[src/rtl/uart_cmd_pkg.sv]
// Shared definitions for the UART command-frame controller.
package uart_cmd_pkg;

    typedef enum logic [2:0] {
        ST_IDLE,
        ST_GET_CMD,
        ST_GET_DATA,
        ST_GET_CHK,
        ST_EXEC,
        ST_RESP,
        ST_DONE,
        ST_ERR
    } state_t;

    // CMD byte fields: bit 7 selects write, bits 2:0 address, bits 6:3 unused.
    localparam int CMD_WR_BIT   = 7;
    localparam int CMD_ADDR_MSB = 2;

    localparam logic [7:0] SYNC_DEFAULT = 8'hAA;

    // Frame check byte: CMD xor DATA.
    function automatic logic [7:0] frame_chk(input logic [7:0] cmd, input logic [7:0] data);
        return cmd ^ data;
    endfunction

endpackage

[src/rtl/uart_cmd_timer.sv]
// Inter-byte timeout counter. cnt holds the number of completed idle cycles
// since the last clear, so the cycle being counted is the (cnt+1)th; the
// terminal count (TIMEOUT-1 idle cycles) is therefore flagged at cnt == TIMEOUT-2.
module uart_cmd_timer #(
    parameter int TIMEOUT = 50000
) (
    input  logic clk,
    input  logic rst,
    input  logic clr,
    input  logic en,
    output logic expired
);

    localparam int W = $clog2(TIMEOUT);

    logic [W-1:0] cnt;

    // Count enabled cycles; clear has priority.
    always_ff @(posedge clk or posedge rst) begin
        if (rst)
            cnt <= '0;
        else if (clr)
            cnt <= '0;
        else if (en)
            cnt <= cnt + 1'b1;
    end

    assign expired = en && (cnt == W'(TIMEOUT - 2));

endmodule

[src/rtl/uart_cmd_ctrl.sv]
// Command-frame controller: hunts SYNC, assembles CMD/DATA/CHK, executes
// register writes or read-back requests, and owns the config register bank.
module uart_cmd_ctrl
    import uart_cmd_pkg::*;
#(
    parameter int         NUM_REGS = 8,
    parameter int         TIMEOUT  = 50000,
    parameter logic [7:0] SYNC     = SYNC_DEFAULT
) (
    input  logic                  clk,
    input  logic                  rst,
    input  logic [7:0]            rx_byte,
    input  logic                  rx_rdy,
    output logic [7:0]            tx_byte,
    output logic                  tx_req,
    input  logic                  tx_ack,
    output logic [8*NUM_REGS-1:0] cfg,
    output logic                  frame_ok,
    output logic                  frame_err,
    output logic [7:0]            err_count
);

    localparam int AW = CMD_ADDR_MSB + 1;

    state_t state, state_nx;

    logic [7:0]                 cmd_q, data_q;
    logic [NUM_REGS-1:0][7:0]   regs;
    logic [AW-1:0]              addr;
    logic                       is_wr, addr_ok, chk_ok;
    logic                       in_get, tmr_en, tmr_clr, tmr_expired;

    assign addr    = cmd_q[CMD_ADDR_MSB:0];
    assign is_wr   = cmd_q[CMD_WR_BIT];
    assign addr_ok = ({1'b0, addr} < (AW+1)'(NUM_REGS));
    assign chk_ok  = (rx_byte == frame_chk(cmd_q, data_q));

    // The timer runs only while waiting on the line or the transmitter; an
    // accepted byte restarts it, a byte dropped during RESP does not.
    assign in_get  = (state == ST_GET_CMD) || (state == ST_GET_DATA) || (state == ST_GET_CHK);
    assign tmr_en  = in_get || (state == ST_RESP);
    assign tmr_clr = !tmr_en || (in_get && rx_rdy);

    uart_cmd_timer #(.TIMEOUT(TIMEOUT)) u_timer (
        .clk     (clk),
        .rst     (rst),
        .clr     (tmr_clr),
        .en      (tmr_en),
        .expired (tmr_expired)
    );

    // State register.
    always_ff @(posedge clk or posedge rst) begin
        if (rst)
            state <= ST_IDLE;
        else
            state <= state_nx;
    end

    // Next-state logic; an arriving byte wins over a coincident timeout.
    always_comb begin
        state_nx = state;
        case (state)
            ST_IDLE:     if (rx_rdy && rx_byte == SYNC) state_nx = ST_GET_CMD;
            ST_GET_CMD:  if (rx_rdy) state_nx = ST_GET_DATA;
                         else if (tmr_expired) state_nx = ST_ERR;
            ST_GET_DATA: if (rx_rdy) state_nx = ST_GET_CHK;
                         else if (tmr_expired) state_nx = ST_ERR;
            ST_GET_CHK:  if (rx_rdy) state_nx = (chk_ok && addr_ok) ? ST_EXEC : ST_ERR;
                         else if (tmr_expired) state_nx = ST_ERR;
            ST_EXEC:     state_nx = is_wr ? ST_DONE : ST_RESP;
            ST_RESP:     if (tx_ack) state_nx = ST_DONE;
                         else if (tmr_expired) state_nx = ST_ERR;
            ST_DONE:     state_nx = ST_IDLE;
            ST_ERR:      state_nx = ST_IDLE;
            default:     state_nx = ST_IDLE;
        endcase
    end

    // Capture CMD and DATA bytes as they arrive.
    always_ff @(posedge clk or posedge rst) begin
        if (rst) begin
            cmd_q  <= 8'h00;
            data_q <= 8'h00;
        end else begin
            if (state == ST_GET_CMD && rx_rdy)  cmd_q  <= rx_byte;
            if (state == ST_GET_DATA && rx_rdy) data_q <= rx_byte;
        end
    end

    // Register bank write and read-back load, both in the EXEC cycle.
    always_ff @(posedge clk or posedge rst) begin
        if (rst) begin
            regs    <= '0;
            tx_byte <= 8'h00;
        end else if (state == ST_EXEC) begin
            for (int i = 0; i < NUM_REGS; i++) begin
                if (addr == AW'(i)) begin
                    if (is_wr)
                        regs[i] <= data_q;
                    else
                        tx_byte <= regs[i];
                end
            end
        end
    end

    // Registered handshake and status outputs.
    always_ff @(posedge clk or posedge rst) begin
        if (rst) begin
            tx_req    <= 1'b0;
            frame_ok  <= 1'b0;
            frame_err <= 1'b0;
            err_count <= 8'h00;
        end else begin
            tx_req    <= (state_nx == ST_RESP);
            frame_ok  <= (state_nx == ST_DONE);
            frame_err <= (state == ST_ERR);
            if (state == ST_ERR && err_count != 8'hFF)
                err_count <= err_count + 8'h01;
        end
    end

    assign cfg = regs;

endmodule

[config.mk]
export PLATFORM = ihp-sg13g2
export DESIGN_NAME = uart_cmd_ctrl
export DESIGN_NICKNAME = d
export VERILOG_FILES = /design/src/rtl/uart_cmd_pkg.sv /design/src/rtl/uart_cmd_timer.sv /design/src/rtl/uart_cmd_ctrl.sv
export SDC_FILE = /design/constraint.sdc
export NUM_CORES = 1
export LEC_CHECK = 0
export ABC_AREA = 1
export BUFFER_PORTS_ARGS = -buffer_cell sg13g2_buf_1
export CORE_MARGIN = 30
export CORE_UTILIZATION = 40
export DETAILED_ROUTE_END_ITERATION = 12
export GPL_ROUTABILITY_DRIVEN = 0
export PLACE_DENSITY_LB_ADDON = 0.2
export SYNTH_ARGS = -nofsm -noshare
export SYNTH_HDL_FRONTEND = slang
export SYNTH_SLANG_ARGS = --single-unit
[constraint.sdc]
create_clock -name clk -period 3.3 [get_ports clk]
set_input_delay 0.66 -clock clk [delete_from_list [all_inputs] [get_ports clk]]
set_output_delay 0.66 -clock clk [all_outputs]
set_load 0.02 [all_outputs]
After elaboration in Yosys (flattened, before gate mapping)
Index checks and enable logic that the tools add are counted.
Widths: inputs -> output; s select.
{"block": "classes", "bitwise": 1, "addsub": 2, "reduce_logical": 23, "eq_ne": 20, "n_mux": 29}
{"operator": "$mux 8", "n": 18}
{"operator": "$mux 16", "n": 2}
{"operator": "$eq 3x3->1 const B", "n": 10}
{"operator": "$reduce_and 3->1", "n": 8}
{"operator": "$pmux 3 s7", "n": 1}
{"operator": "$mux 3", "n": 6}
{"operator": "$add 16x1->16 const B", "n": 1}
{"operator": "$eq 16x16->1 const B", "n": 1}
{"operator": "$eq 3x2->1 const B", "n": 4}
{"operator": "$add 8x1->8 const B", "n": 1}
{"operator": "$eq 8x8->1", "n": 1}
{"operator": "$eq 8x8->1 const B", "n": 1}
{"operator": "$ne 8x8->1 const B", "n": 1}
{"operator": "$xor 8x8->8", "n": 1}
{"operator": "$eq 3x1->1 const B", "n": 2}
{"operator": "$logic_and 1x1->1", "n": 6}
{"operator": "$logic_not 3->1", "n": 2}
{"operator": "$logic_or 1x1->1", "n": 4}
{"operator": "$mux 2", "n": 2}
{"operator": "$reduce_bool 2->1", "n": 1}
{"operator": "$reduce_or 2->1", "n": 1}
{"operator": "$logic_not 1->1", "n": 1}
{"block": "word_totals", "output_inout_bits": 83, "input_bits": 12, "word_cells": 92, "ff_bits": 118}

Logic depth before layout (Yosys ltp)
Gate-level depths: netlist of the first run.
{"block": "logic_depth", "ltp_word": 18, "ltp_mapped": 16}

By module
A second synthesis of the first run with hierarchy kept.
{"block": "hier_totals", "hier_cells": 675, "hier_area_um2": 10495.9}
{"module": "uart_cmd_ctrl", "area_per_inst_um2": 9060.7, "n_inst": 1, "cells_per_inst": 580, "seq_area_each_um2": 4996.9}
{"module": "uart_cmd_timer", "area_per_inst_um2": 1435.2, "n_inst": 1, "cells_per_inst": 95, "seq_area_each_um2": 783.8}

Least setup slack after synthesis of the first run
Ideal clock, no wire load.
{"block": "synth_timing", "path_kind": "input-to-reg", "startpoint": "in rx_byte[1]", "endpoint": "reg tx_req", "slack_ns": 1.858, "stages": 10, "t_arrival_ns": 1.322, "required_ns": 3.180, "cell_sequence": "xnor2_1 -> xnor2_1 -> nand3_1 -> nor3_1 -> nand2_1 -> nand2_1 -> nand2_1 -> nor2b_1 -> inv_1 -> nor2_1"}
{"block": "synth_between", "elab_chain_len": 5, "elab_cells_between_ends": 8}
{"item": "start: declaration", "line_no": "uart_cmd_ctrl.sv:12", "source": "input logic [7:0] rx_byte,"}
{"item": "$eq 8x8->1, on equally long branches", "line_no": "uart_cmd_ctrl.sv:36, uart_cmd_ctrl.sv:64"}
{"item": "$mux 2 / $logic_and 1x1->1 (equally long branches)", "line_no": "uart_cmd_ctrl.sv:69, uart_cmd_ctrl.sv:64"}
{"item": "$mux 3, on equally long branches", "line_no": "uart_cmd_ctrl.sv:69, uart_cmd_ctrl.sv:64"}
{"item": "$pmux 3 s7 (*)", "line_no": "uart_cmd_ctrl.sv:63", "source": "case (state)"}
{"item": "via state_nx[1]", "line_no": "uart_cmd_ctrl.sv:25", "source": "state_t state, state_nx;"}
{"item": "$eq 3x3->1 (*)", "line_no": "uart_cmd_ctrl.sv:116", "source": "tx_req <= (state_nx == ST_RESP);"}
{"item": "end signal: assignment", "line_no": "uart_cmd_ctrl.sv:116"}
{"item": "end: declaration", "line_no": "uart_cmd_ctrl.sv:15", "source": "output logic tx_req,"}
The timed path passes the listed nets; every way through them passes the cells marked *.
A chain may end at the register's enable or synchronous reset.

Worst setup path in the final report of the first run
{"block": "layout_timing", "startpoint": "reg cmd_q[1]", "endpoint": "reg regs, in the netlist cfg[14]"}
{"block": "layout_between", "elab_chain_len": 2}
{"item": "start: declaration", "line_no": "uart_cmd_ctrl.sv:27", "source": "logic [7:0] cmd_q, data_q;"}
{"item": "start signal: assignment", "line_no": "uart_cmd_ctrl.sv:86", "source": "if (state == ST_GET_CMD && rx_rdy) cmd_q <= rx_byte;"}
{"item": "$eq 3x1->1", "line_no": "uart_cmd_ctrl.sv:98", "source": "if (addr == AW'(i)) begin"}
{"item": "$reduce_and 3->1 (no source line)"}
{"item": "end signal: indexed assignment", "line_no": "uart_cmd_ctrl.sv:100", "source": "regs[i] <= data_q;"}
{"item": "end: declaration", "line_no": "uart_cmd_ctrl.sv:28", "source": "logic [NUM_REGS-1:0][7:0] regs;"}
Every way passes these cells.

==> results.sh, run 1 <==
export IMPL_via_per_inst=6.00
export IMPL_crit_path_start="cmd_q[1]$_DFFE_PP0P_"
export IMPL_final_setup_worst_slack_ns=1.62
export IMPL_ys_types=29
export IMPL_holdPathStages=2
export IMPL_holdBufCountCts=0
export IMPL_clkPwrFrac=0.327
export IMPL_rr_worst_depth=9
export IMPL_place_ws_ns=1.50
export IMPL_die_area_um2=48800
export IMPL_tap_cells=0
export IMPL_layout_nets=844
export IMPL_grt_remaining_overflow=0
export IMPL_finalCritPeriodShare=0.510
export IMPL_combPwrFrac=0.224
export IMPL_period_minus_slack_ns=1.68
export IMPL_path_clk_slew_ns=0.02
export IMPL_clock_latency_ns=0.38
export IMPL_violations="max-fanout violations"
export IMPL_h_tree_depth=5
export IMPL_grt_pass1_vias=5155
export IMPL_finClkSkew_ns=0.0290
export IMPL_diodes=0
export IMPL_firstDrtPassIters=4
export IMPL_hold_violations=0
export IMPL_r2r_end="cfg[14]$_DFFE_PP0P_"
export IMPL_pwr_share_seq=0.449
export IMPL_cp_end_kind="flop"
export IMPL_grt_pass1_wl_um=36500
export IMPL_path_max_fanout=8
export IMPL_drtIter0Drc=267
export IMPL_cts_buffers_inserted=49
export IMPL_cp_required_ns=3.54
export IMPL_track_usage=0.0661
export IMPL_synth_simple_area_share=0.201
export IMPL_final_layout_size_suffix_gt1_frac=0.0821
export IMPL_fmax_ghz=0.594
export IMPL_cp_arrival_ns=1.93
export IMPL_synth_xor_area_frac=0.0294
export IMPL_vias=5036
export IMPL_tns_ns=0
export IMPL_syn_inst=663
export IMPL_ir_drop_v=0.00575
export IMPL_slew_headroom=0.902
export IMPL_post_synth_top_count_cell="dfrbpq_1"
export IMPL_synth_top_area_cell="dfrbpq_1"
export IMPL_worstSetupPathType="flop to flop"
export IMPL_setup_viol=0
export IMPL_slew_violations=0
export IMPL_reg2reg_from="cmd_q[1]$_DFFE_PP0P_"
export IMPL_area_growth_pct=23.0
export IMPL_hpwlAfterDp_um=19100
export IMPL_switching_power_w=0.00172
export IMPL_netlist_area_leader_share=0.558
export IMPL_synth_comb_area_leader="simple AND/OR/NAND/NOR gates"
export IMPL_worst_setup_path_start_kind="flop"
export IMPL_drv_fanout=1
export IMPL_p_sw_frac=0.280
export IMPL_synth_compound_area_frac=0.148
export IMPL_grt_max_degree=17
export IMPL_ys_seq_area_frac=0.558
export IMPL_ys_top_cells_by_count="dfrbpq_1, nand2_1, nor2_1, a21oi_1, inv_1"
export IMPL_hold_end="data_q[1]$_DFFE_PP0P_"
export IMPL_syn_num_nets=675
export IMPL_hold_start="data_q[1]$_DFFE_PP0P_"
export IMPL_synth_seq_cells=118
export IMPL_portBuffers=94
export IMPL_rrSetupSlack_ns=1.62
export IMPL_drcViolationCount=0
export IMPL_p_int_w=0.00440
export IMPL_die_h_um=221
export IMPL_ios=95
export IMPL_tightest_slew_ns=0.245
export IMPL_cts_resized=0
export IMPL_synthTopCellsByArea="dfrbpq_1, nand2_1, a21oi_1"
export IMPL_start_util=0.407
export IMPL_chipWidth_um=221
export IMPL_synth_flop_cell="dfrbpq_1"
export IMPL_clockBufferDepth=3
export IMPL_p_leak_nw=868
export IMPL_p_per_area_nw_per_um2=480
export IMPL_rsz0062_at_grt="false"
export IMPL_antenna_found_initial=0
export IMPL_outcome="finished, violations left"
export IMPL_cts_setup_buffers=0
export IMPL_muxShareOfSynthArea=0.00175
export IMPL_root_buffer="buf_8"
export IMPL_tritoncts="done"
export IMPL_num_rows=42
export IMPL_yosys_warnings=1
export IMPL_synth_area_um2=10400
export IMPL_syn_area_per_cell_um2=15.6
export IMPL_core_um2=25500
export IMPL_drv_cap=0
export IMPL_ant_nets=0
export IMPL_drt_total_wl_um=24000
export IMPL_hp_class="flop to flop"
export IMPL_wl_per_cell_um=28.6
export IMPL_cts_num_sinks=118
## worst max path at each step
| stage | cells past startpoint | end | slack, ns |
|---|---|---|---|
| after floorplan | 1 | cfg[0]$_DFFE_PP0P_ | 0.41 |
| after global placement | 5 | tx_byte[2]$_DFFE_PP0P_ | 1.55 |
| after detailed placement | 5 | tx_byte[2]$_DFFE_PP0P_ | 1.50 |
| after CTS | 9 | cfg[14]$_DFFE_PP0P_ | 1.63 |
| after global routing | 9 | cfg[12]$_DFFE_PP0P_ | 1.46 |
| final | 9 | cfg[14]$_DFFE_PP0P_ | 1.62 |
## cell families after synthesis
family          Yosys count
simple gates            258
compound gates          163
flops                   118
buf+inv                 102
xor+xnor                 21
mux                       1
## layout make-up
cell class                 count  area (um^2)
clock buffer                  49         1500
clock inverter                10         54.4
fill                        1491        12700
inverter                      77          423
multi-input combinational    443         3940
sequential                   118         5780
timing repair buffer         143         1040
## critical path, stage by stage, from the launching register on
cell and delay [ns]:
dfrbpq_1 0.19, buf_1 0.16, nor2_2 0.24, inv_1 0.14, nor2_1 0.16, nor2b_1 0.15, buf_1 0.18, buf_1 0.21
nand2_1 0.08, o21ai_1 0.04
## routing by layer
metal | GRT usage | up-vias | wire (um)
Metal5 | 0 | - | 0
Metal4 | 0.00286 | 0 | 928
Metal3 | 0.111 | 122 | 11100
Metal2 | 0.155 | 2300 | 12000
Metal1 | - | 2614 | -
## sequential cells by signal, summed over array words and instances (netlist names)
signal	flops
frame_ok	1
frame_err	1
tx_req	1
cmd_q	8
u_timer.cnt	16
err_count	8
data_q	8
cfg	64
state	3
tx_byte	8
## power groups by stage
stage	combinational [W]	sequential [W]	clock [W]
final	0.00137	0.00274	0.00200
after global routing	0.00153	0.00279	0.00210
after CTS	0.00139	0.00275	0.00202
after detailed placement	0.00138	0.00277	0
after global placement	0.00137	0.00276	0
after floorplan	0.000786	0.00284	0
## cells in the final DEF, fill, tap and decap left out, types with 3 or more instances in the layout
| cell type | synthesis | layout |
|---|---|---|
| buf_1 | 12 | 143 |
| dfrbpq_1 | 118 | 118 |
| nand2_1 | 104 | 104 |
| inv_1 | 75 | 85 |
| nor2_1 | 77 | 77 |
| a21oi_1 | 75 | 75 |
| o21ai_1 | 64 | 64 |
| buf_8 | 0 | 33 |
| nor3_1 | 20 | 20 |
| xnor2_1 | 20 | 20 |
| a22oi_1 | 17 | 17 |
| buf_16 | 0 | 16 |
| nand3_1 | 13 | 13 |
| nor2_2 | 11 | 11 |
| nor2b_1 | 9 | 9 |
| a21o_1 | 7 | 7 |
| nand4_1 | 5 | 5 |
| nand2b_1 | 4 | 4 |
| nand2_2 | 3 | 3 |
| nor4_1 | 3 | 3 |
## metrics by stage
step	util	instances	hold WS (ns)	area, um^2	total power, W
6_report	0.501	840	0.291	12700	0.00612
5_1_grt	0.501	840	0.311	12700	0.00642
4_1_cts	0.501	840	0.292	12700	0.00616
3_5_place_dp	0.439	781	0.284	11200	0.00415
3_3_place_gp	0.439	781	0.278	11200	0.00413
2_1_floorplan	-	663	0.268	10400	0.00362
(Power assumes the default switching activity.)
==> run 2, diff against run 1 <==
--- a/config.mk
+++ b/config.mk
@@ -5,7 +5,7 @@
 export SDC_FILE = /design/constraint.sdc
 export NUM_CORES = 1
 export LEC_CHECK = 0
-export ABC_AREA = 1
+export ABC_AREA = 0
 export BUFFER_PORTS_ARGS = -buffer_cell sg13g2_buf_1
 export CORE_MARGIN = 30
 export CORE_UTILIZATION = 40
==> constraint.sdc (replaced) <==
create_clock -name clk -period 1.39 [get_ports clk]
set_input_delay 0.278 -clock clk [delete_from_list [all_inputs] [get_ports clk]]
set_output_delay 0.278 -clock clk [all_outputs]
set_load 0.02 [all_outputs]
==> results.sh, run 2 <==
export IMPL_syn_num_nets=504
export IMPL_ant_nets=0
export IMPL_slowest_delay_ns=0.22
export IMPL_ios=95
export IMPL_wl_metal2_um=12000
export IMPL_root_buffer="buf_8"
export IMPL_clockBufferDepth=3
export IMPL_place_ws_ns=0.0874
export IMPL_cts_setup_buffers=0
export IMPL_p_per_area_nw_per_um2=1160
export IMPL_critPathTopFamily="simple AND/OR/NAND/NOR gates"
export IMPL_rsz0062_at_grt="false"
export IMPL_post_synth_top_count_cell="dfrbpq_1"
export IMPL_cp_required_ns=1.63
export IMPL_path_buf_inv=2
export IMPL_tns_ns=0
export IMPL_drv_cap=0
export IMPL_num_rows=42
export IMPL_tap_cells=0
export IMPL_wl_metal4_um=259
export IMPL_syn_area_per_cell_um2=21.1
export IMPL_cts_buffers_inserted=49
export IMPL_p_leak_nw=872
export IMPL_path_cells="inv_1, nand2_1, nor2_2, nand3b_1, nor2_1, buf_1, mux2_1"
export IMPL_cp_arrival_ns=1.53
export IMPL_ys_top_cells_by_count="dfrbpq_1, mux2_1, nor2_1, a21oi_1, xnor2_1"
export IMPL_yosys_warnings=1
export IMPL_synth_seq_cells=118
export IMPL_drt_total_wl_um=22300
export IMPL_grt_remaining_overflow=0
export IMPL_path_max_fanout=6
export IMPL_portBuffers=94
export IMPL_synth_area_um2=10400
export IMPL_ir_drop_v=0.0156
export IMPL_finClkSkew_ns=0.00978
export IMPL_holdBufCountCts=0
export IMPL_drtIter0Drc=170
export IMPL_via_per_inst=6.19
export IMPL_hpwlAfterDp_um=17200
export IMPL_finalCritPeriodShare=0.925
export IMPL_worst_setup_path_start_kind="flop"
export IMPL_die_h_um=221
export IMPL_fmax_ghz=0.778
export IMPL_slew_violations=0
export IMPL_h_tree_depth=5
export IMPL_core_um2=25500
export IMPL_period_minus_slack_ns=1.29
export IMPL_critPathSlowestCell="buf_1"
export IMPL_mostFrequentLayoutCells="buf_1, dfrbpq_1, mux2_1, nor2_1, buf_8"
export IMPL_start_util=0.408
export IMPL_layout_nets=691
export IMPL_clock_latency_ns=0.37
export IMPL_ys_types=29
export IMPL_largest_register_ffs=64
export IMPL_chipWidth_um=221
export IMPL_netlist_area_leader_share=0.557
export IMPL_worstSetupPathType="flop to flop"
export IMPL_synth_flop_cell="dfrbpq_1"
export IMPL_final_setup_worst_slack_ns=0.105
export IMPL_nFillCells=1398
export IMPL_synth_top_area_cell="dfrbpq_1"
export IMPL_die_area_um2=48900
export IMPL_diodes=0
export IMPL_cp_end_kind="flop"
export IMPL_hold_violations=0
export IMPL_firstDrtPassIters=5
export IMPL_outcome="finished, violations left"
export IMPL_path_clk_slew_ns=0.02
export IMPL_track_usage=0.0612
export IMPL_antenna_found_initial=0
export IMPL_topRoutingLayerUsed="Metal4"
export IMPL_area_growth_pct=24.8
export IMPL_dr_wl_metal3_um=10000
export IMPL_drcViolationCount=0
export IMPL_vias=4252
export IMPL_ys_seq_area_frac=0.557
export IMPL_cts_resized=0
export IMPL_wl_per_cell_um=32.5
export IMPL_violations="max-fanout violations"
export IMPL_setup_viol=0
export IMPL_tightest_slew_ns=0.247
export IMPL_grt_max_degree=17
export IMPL_tritoncts="done"
export IMPL_final_layout_size_suffix_gt1_frac=0.106
export IMPL_hp_class="input port to async pin"
export IMPL_slew_headroom=0.901
export IMPL_final_common_cell="buf_1"
export IMPL_synthTopCellsByArea="dfrbpq_1, mux2_1, mux4_1"
export IMPL_cts_num_sinks=118
export IMPL_syn_inst=492
export IMPL_grt_pass1_wl_um=33500
export IMPL_grt_pass1_vias=4597
export IMPL_drv_fanout=1
-- run 2: changes by cell type after synthesis, sizes merged, moves of 17 or more --
cell and delta:
a21oi -49, inv -64, mux2 +79, nand2 -88
nand2b +17, nor2 -47, o21ai -45
-- run 2: kinds of logic (layout without fill, tap and decap cells) --
kind of cell | Yosys count | count (layout) | share of synthesized area
mux | 91 | 91 | 0.180
simple gates | 140 | 140 | 0.118
buf+inv | 50 | 245 | 0.0401
compound gates | 56 | 56 | 0.0521
flops | 118 | 118 | 0.557
xor+xnor | 37 | 37 | 0.0518
-- run 2: layer usage --
| layer | vias to the layer above | track usage |
|---|---|---|
| Metal5 | - | 0 |
| Metal4 | 0 | 0.000358 |
| Metal3 | 60 | 0.0996 |
| Metal2 | 1993 | 0.150 |
| Metal1 | 2199 | - |
-- run 2: where the power goes --
part / internal [W] / switching [W]
Sequential: 0.00605 / 0.000581
Combinational: 0.00169 / 0.00191
Clock: 0.00342 / 0.00133
-- run 2: layout make-up --
type,instances,area (um^2),share of cell area
clock inverter,10,54.4,0.00420
inverter,13,76.2,0.00589
clock buffer,49,1500,0.116
timing repair buffer,173,1350,0.105
sequential,118,5780,0.447
multi-input combinational,324,4180,0.323
-- run 2: worst paths after layout --
check	start	end	slack (ns)	depth (start not counted)
max in group asynchronous	rst	cfg[6]$_DFFE_PP0P_	0.80	4
hold / removal	rst	cfg[31]$_DFFE_PP0P_	0.15	2
hold reg to reg	err_count[5]$_DFFE_PP0P_	err_count[5]$_DFFE_PP0P_	0.30	1
setup reg to reg	state[1]$_DFF_PP0_	cfg[25]$_DFFE_PP0P_	0.10	7
setup / recovery	state[1]$_DFF_PP0_	cfg[25]$_DFFE_PP0P_	0.10	7
min in group clk	rx_byte[2]	cmd_q[2]$_DFFE_PP0P_	0.16	2
-- run 2: stage by stage --
stage	utilization	power [W]	area [um^2]	hold slack [ns]	instances
floorplan	-	0.00910	10400	0.307	492
global placement	0.447	0.0103	11400	0.281	628
detailed placement	0.447	0.0103	11400	0.293	628
CTS	0.509	0.0151	12900	0.129	687
global route	0.509	0.0157	12900	0.131	687
finish	0.509	0.0150	12900	0.154	687
==> run 3, diff against run 2 <==
--- a/config.mk
+++ b/config.mk
@@ -5,10 +5,10 @@
 export SDC_FILE = /design/constraint.sdc
 export NUM_CORES = 1
 export LEC_CHECK = 0
-export ABC_AREA = 0
+export ABC_AREA = 1
 export BUFFER_PORTS_ARGS = -buffer_cell sg13g2_buf_1
 export CORE_MARGIN = 30
-export CORE_UTILIZATION = 40
+export CORE_UTILIZATION = 51
 export DETAILED_ROUTE_END_ITERATION = 12
 export GPL_ROUTABILITY_DRIVEN = 0
 export PLACE_DENSITY_LB_ADDON = 0.2
==> results.sh, run 3 (synthesis gave the netlist of run 1 again) <==
export IMPL_path_max_fanout=8
export IMPL_tap_cells=0
export IMPL_vias=5280
export IMPL_seq_area_um2=5790
export IMPL_num_rows=37
export IMPL_portBuffers=94
export IMPL_clockBufferDepth=3
export IMPL_tightest_slew_ns=0.228
export IMPL_layout_nets=889
export IMPL_setup_viol=0
export IMPL_fin_area_um2=13200
export IMPL_clock_latency_ns=0.37
export IMPL_antenna_found_initial=0
export IMPL_drv_cap=0
export IMPL_period_minus_slack_ns=1.30
export IMPL_cp_arrival_ns=1.54
export IMPL_grt_pass1_vias=5294
export IMPL_diodes=0
export IMPL_hold_violations=0
export IMPL_cts_num_sinks=118
export IMPL_drv_fanout=1
export IMPL_switching_power_w=0.00413
export IMPL_p_int_w=0.0106
export IMPL_track_usage=0.0757
export IMPL_critPathSlowestCell="dfrbpq_1"
export IMPL_tns_ns=0
export IMPL_path_cells="inv_1, buf_1, nor2_2, nor2b_1, buf_2, nor2_1, a21oi_1"
export IMPL_cts_buffers_inserted=49
export IMPL_worstSetupPathType="flop to flop"
export IMPL_core_um2=19900
export IMPL_cp_required_ns=1.63
export IMPL_die_area_um2=41000
export IMPL_worst_setup_path_start_kind="flop"
export IMPL_clkPwrFrac=0.323
export IMPL_chipWidth_um=203
export IMPL_grt_pass1_wl_um=36100
export IMPL_grt_remaining_overflow=0
export IMPL_area_growth_pct=27.5
export IMPL_path_clk_slew_ns=0.02
export IMPL_largest_register_ffs=64
export IMPL_pwr_share_seq=0.440
export IMPL_wl_per_cell_um=26.7
export IMPL_outcome="finished, violations left"
export IMPL_finClkSkew_ns=0.00790
export IMPL_firstDrtPassIters=4
export IMPL_via_per_inst=5.97
export IMPL_rsz0062_at_grt="true"
export IMPL_drtIter0Drc=372
export IMPL_finalCritPeriodShare=0.936
export IMPL_cp_end_kind="flop"
export IMPL_final_common_cell="buf_1"
export IMPL_slew_headroom=0.909
export IMPL_ios=95
export IMPL_ant_nets=0
export IMPL_p_leak_nw=504
export IMPL_p_sw_frac=0.280
export IMPL_drt_total_wl_um=23600
export IMPL_multi_input_area_um2=3980
export IMPL_slowest_delay_ns=0.23
export IMPL_ir_drop_v=0.0197
export IMPL_h_tree_depth=5
export IMPL_p_total_w=0.0147
export IMPL_hpwlAfterDp_um=18300
export IMPL_tritoncts="done"
export IMPL_nFillCells=985
export IMPL_p_per_area_nw_per_um2=1110
export IMPL_mostFrequentLayoutCells="buf_1, dfrbpq_1, nand2_1, inv_1"
export IMPL_slew_violations=0
export IMPL_violations="max-fanout violations"
export IMPL_hp_class="input port to async pin"
export IMPL_drcViolationCount=0
export IMPL_fmax_ghz=0.769
export IMPL_combPwrFrac=0.237
export IMPL_die_h_um=203
export IMPL_postPlaceCellArea_um2=11500
export IMPL_root_buffer="buf_8"
export IMPL_final_layout_size_suffix_gt1_frac=0.121
export IMPL_grt_max_degree=17
export IMPL_start_util=0.521
==> run 3: changes by cell type in the layout (fill, tap and decap cells not counted), moves of 18 or more <==
cell,previous run,this run
nor2_1,38,74
a21oi_1,26,74
nand2_1,19,101
nand2b_1,22,4
inv_1,22,84
o21ai_1,19,64
mux2_1,80,1
==> run 3: critical path: cells and delay by family, from the launching register on <==
family	cells	cell delay, ns
buffers and inverters	3	0.46
AND/OR/NAND/NOR	3	0.40
flip-flops	1	0.23
AO/OA/AOI/OAI	1	0.07
==> run 3: routing by layer <==
metal	track usage	up-vias	wire length [um]
Metal4	0.000741	0	650
Metal5	0	-	0
Metal3	0.123	123	10600
Metal2	0.185	2447	12300
Metal1	-	2710	-
==> run 3: final timing paths <==
path                                            start  slack [ns]                       end  cells after the start
worst min-delay path                              rst        0.15  u_timer.cnt[7]$_DFF_PP0_                      2
worst max register to register   cmd_q[2]$_DFFE_PP0P_        0.09       cfg[36]$_DFFE_PP0P_                      7
min in group clk                           rx_byte[4]        0.16     data_q[4]$_DFFE_PP0P_                      3
max in group asynchronous                         rst        0.79       cfg[27]$_DFFE_PP0P_                      4
worst min register to register  data_q[1]$_DFFE_PP0P_        0.29     data_q[1]$_DFFE_PP0P_                      2
worst max-delay path             cmd_q[2]$_DFFE_PP0P_        0.09       cfg[36]$_DFFE_PP0P_                      7
==> run 3: what timing repair did <==
item                                    4_1_cts  5_1_grt
resized for setup                             0       12
hold buffers                                  0        0
endpoints found under the setup margin        0       26
setup buffers                                 0       11
==> run 3: power by group through the flow <==
stage | clock [W] | combinational, W | sequential, W
after global routing | 0.00494 | 0.00388 | 0.00656
after floorplan | 0 | 0.00187 | 0.00671
after CTS | 0.00478 | 0.00347 | 0.00649
after global placement | 0 | 0.00338 | 0.00649
after detailed placement | 0 | 0.00344 | 0.00652
final | 0.00475 | 0.00349 | 0.00648
==> run 3: metrics by stage <==
| stage | hold WS, ns | setup slack [ns] | utilization | std cells |
|---|---|---|---|---|
| 6_report | 0.153 | 0.0890 | 0.665 | 885 |
| 5_1_grt | 0.142 | -0.0267 | 0.665 | 885 |
| 4_1_cts | 0.144 | 0.0299 | 0.659 | 874 |
| 3_5_place_dp | 0.289 | 0.0597 | 0.580 | 815 |
| 3_3_place_gp | 0.279 | 0.105 | 0.580 | 815 |
| 2_1_floorplan | 0.268 | 0.164 | - | 663 |
==> run 3: cell type report <==
| type | count | area share |
|---|---|---|
| inverter | 77 | 0.0324 |
| clock inverter | 10 | 0.00412 |
| sequential | 118 | 0.438 |
| clock buffer | 49 | 0.114 |
| multi-input combinational | 443 | 0.301 |
| timing repair buffer | 188 | 0.110 |
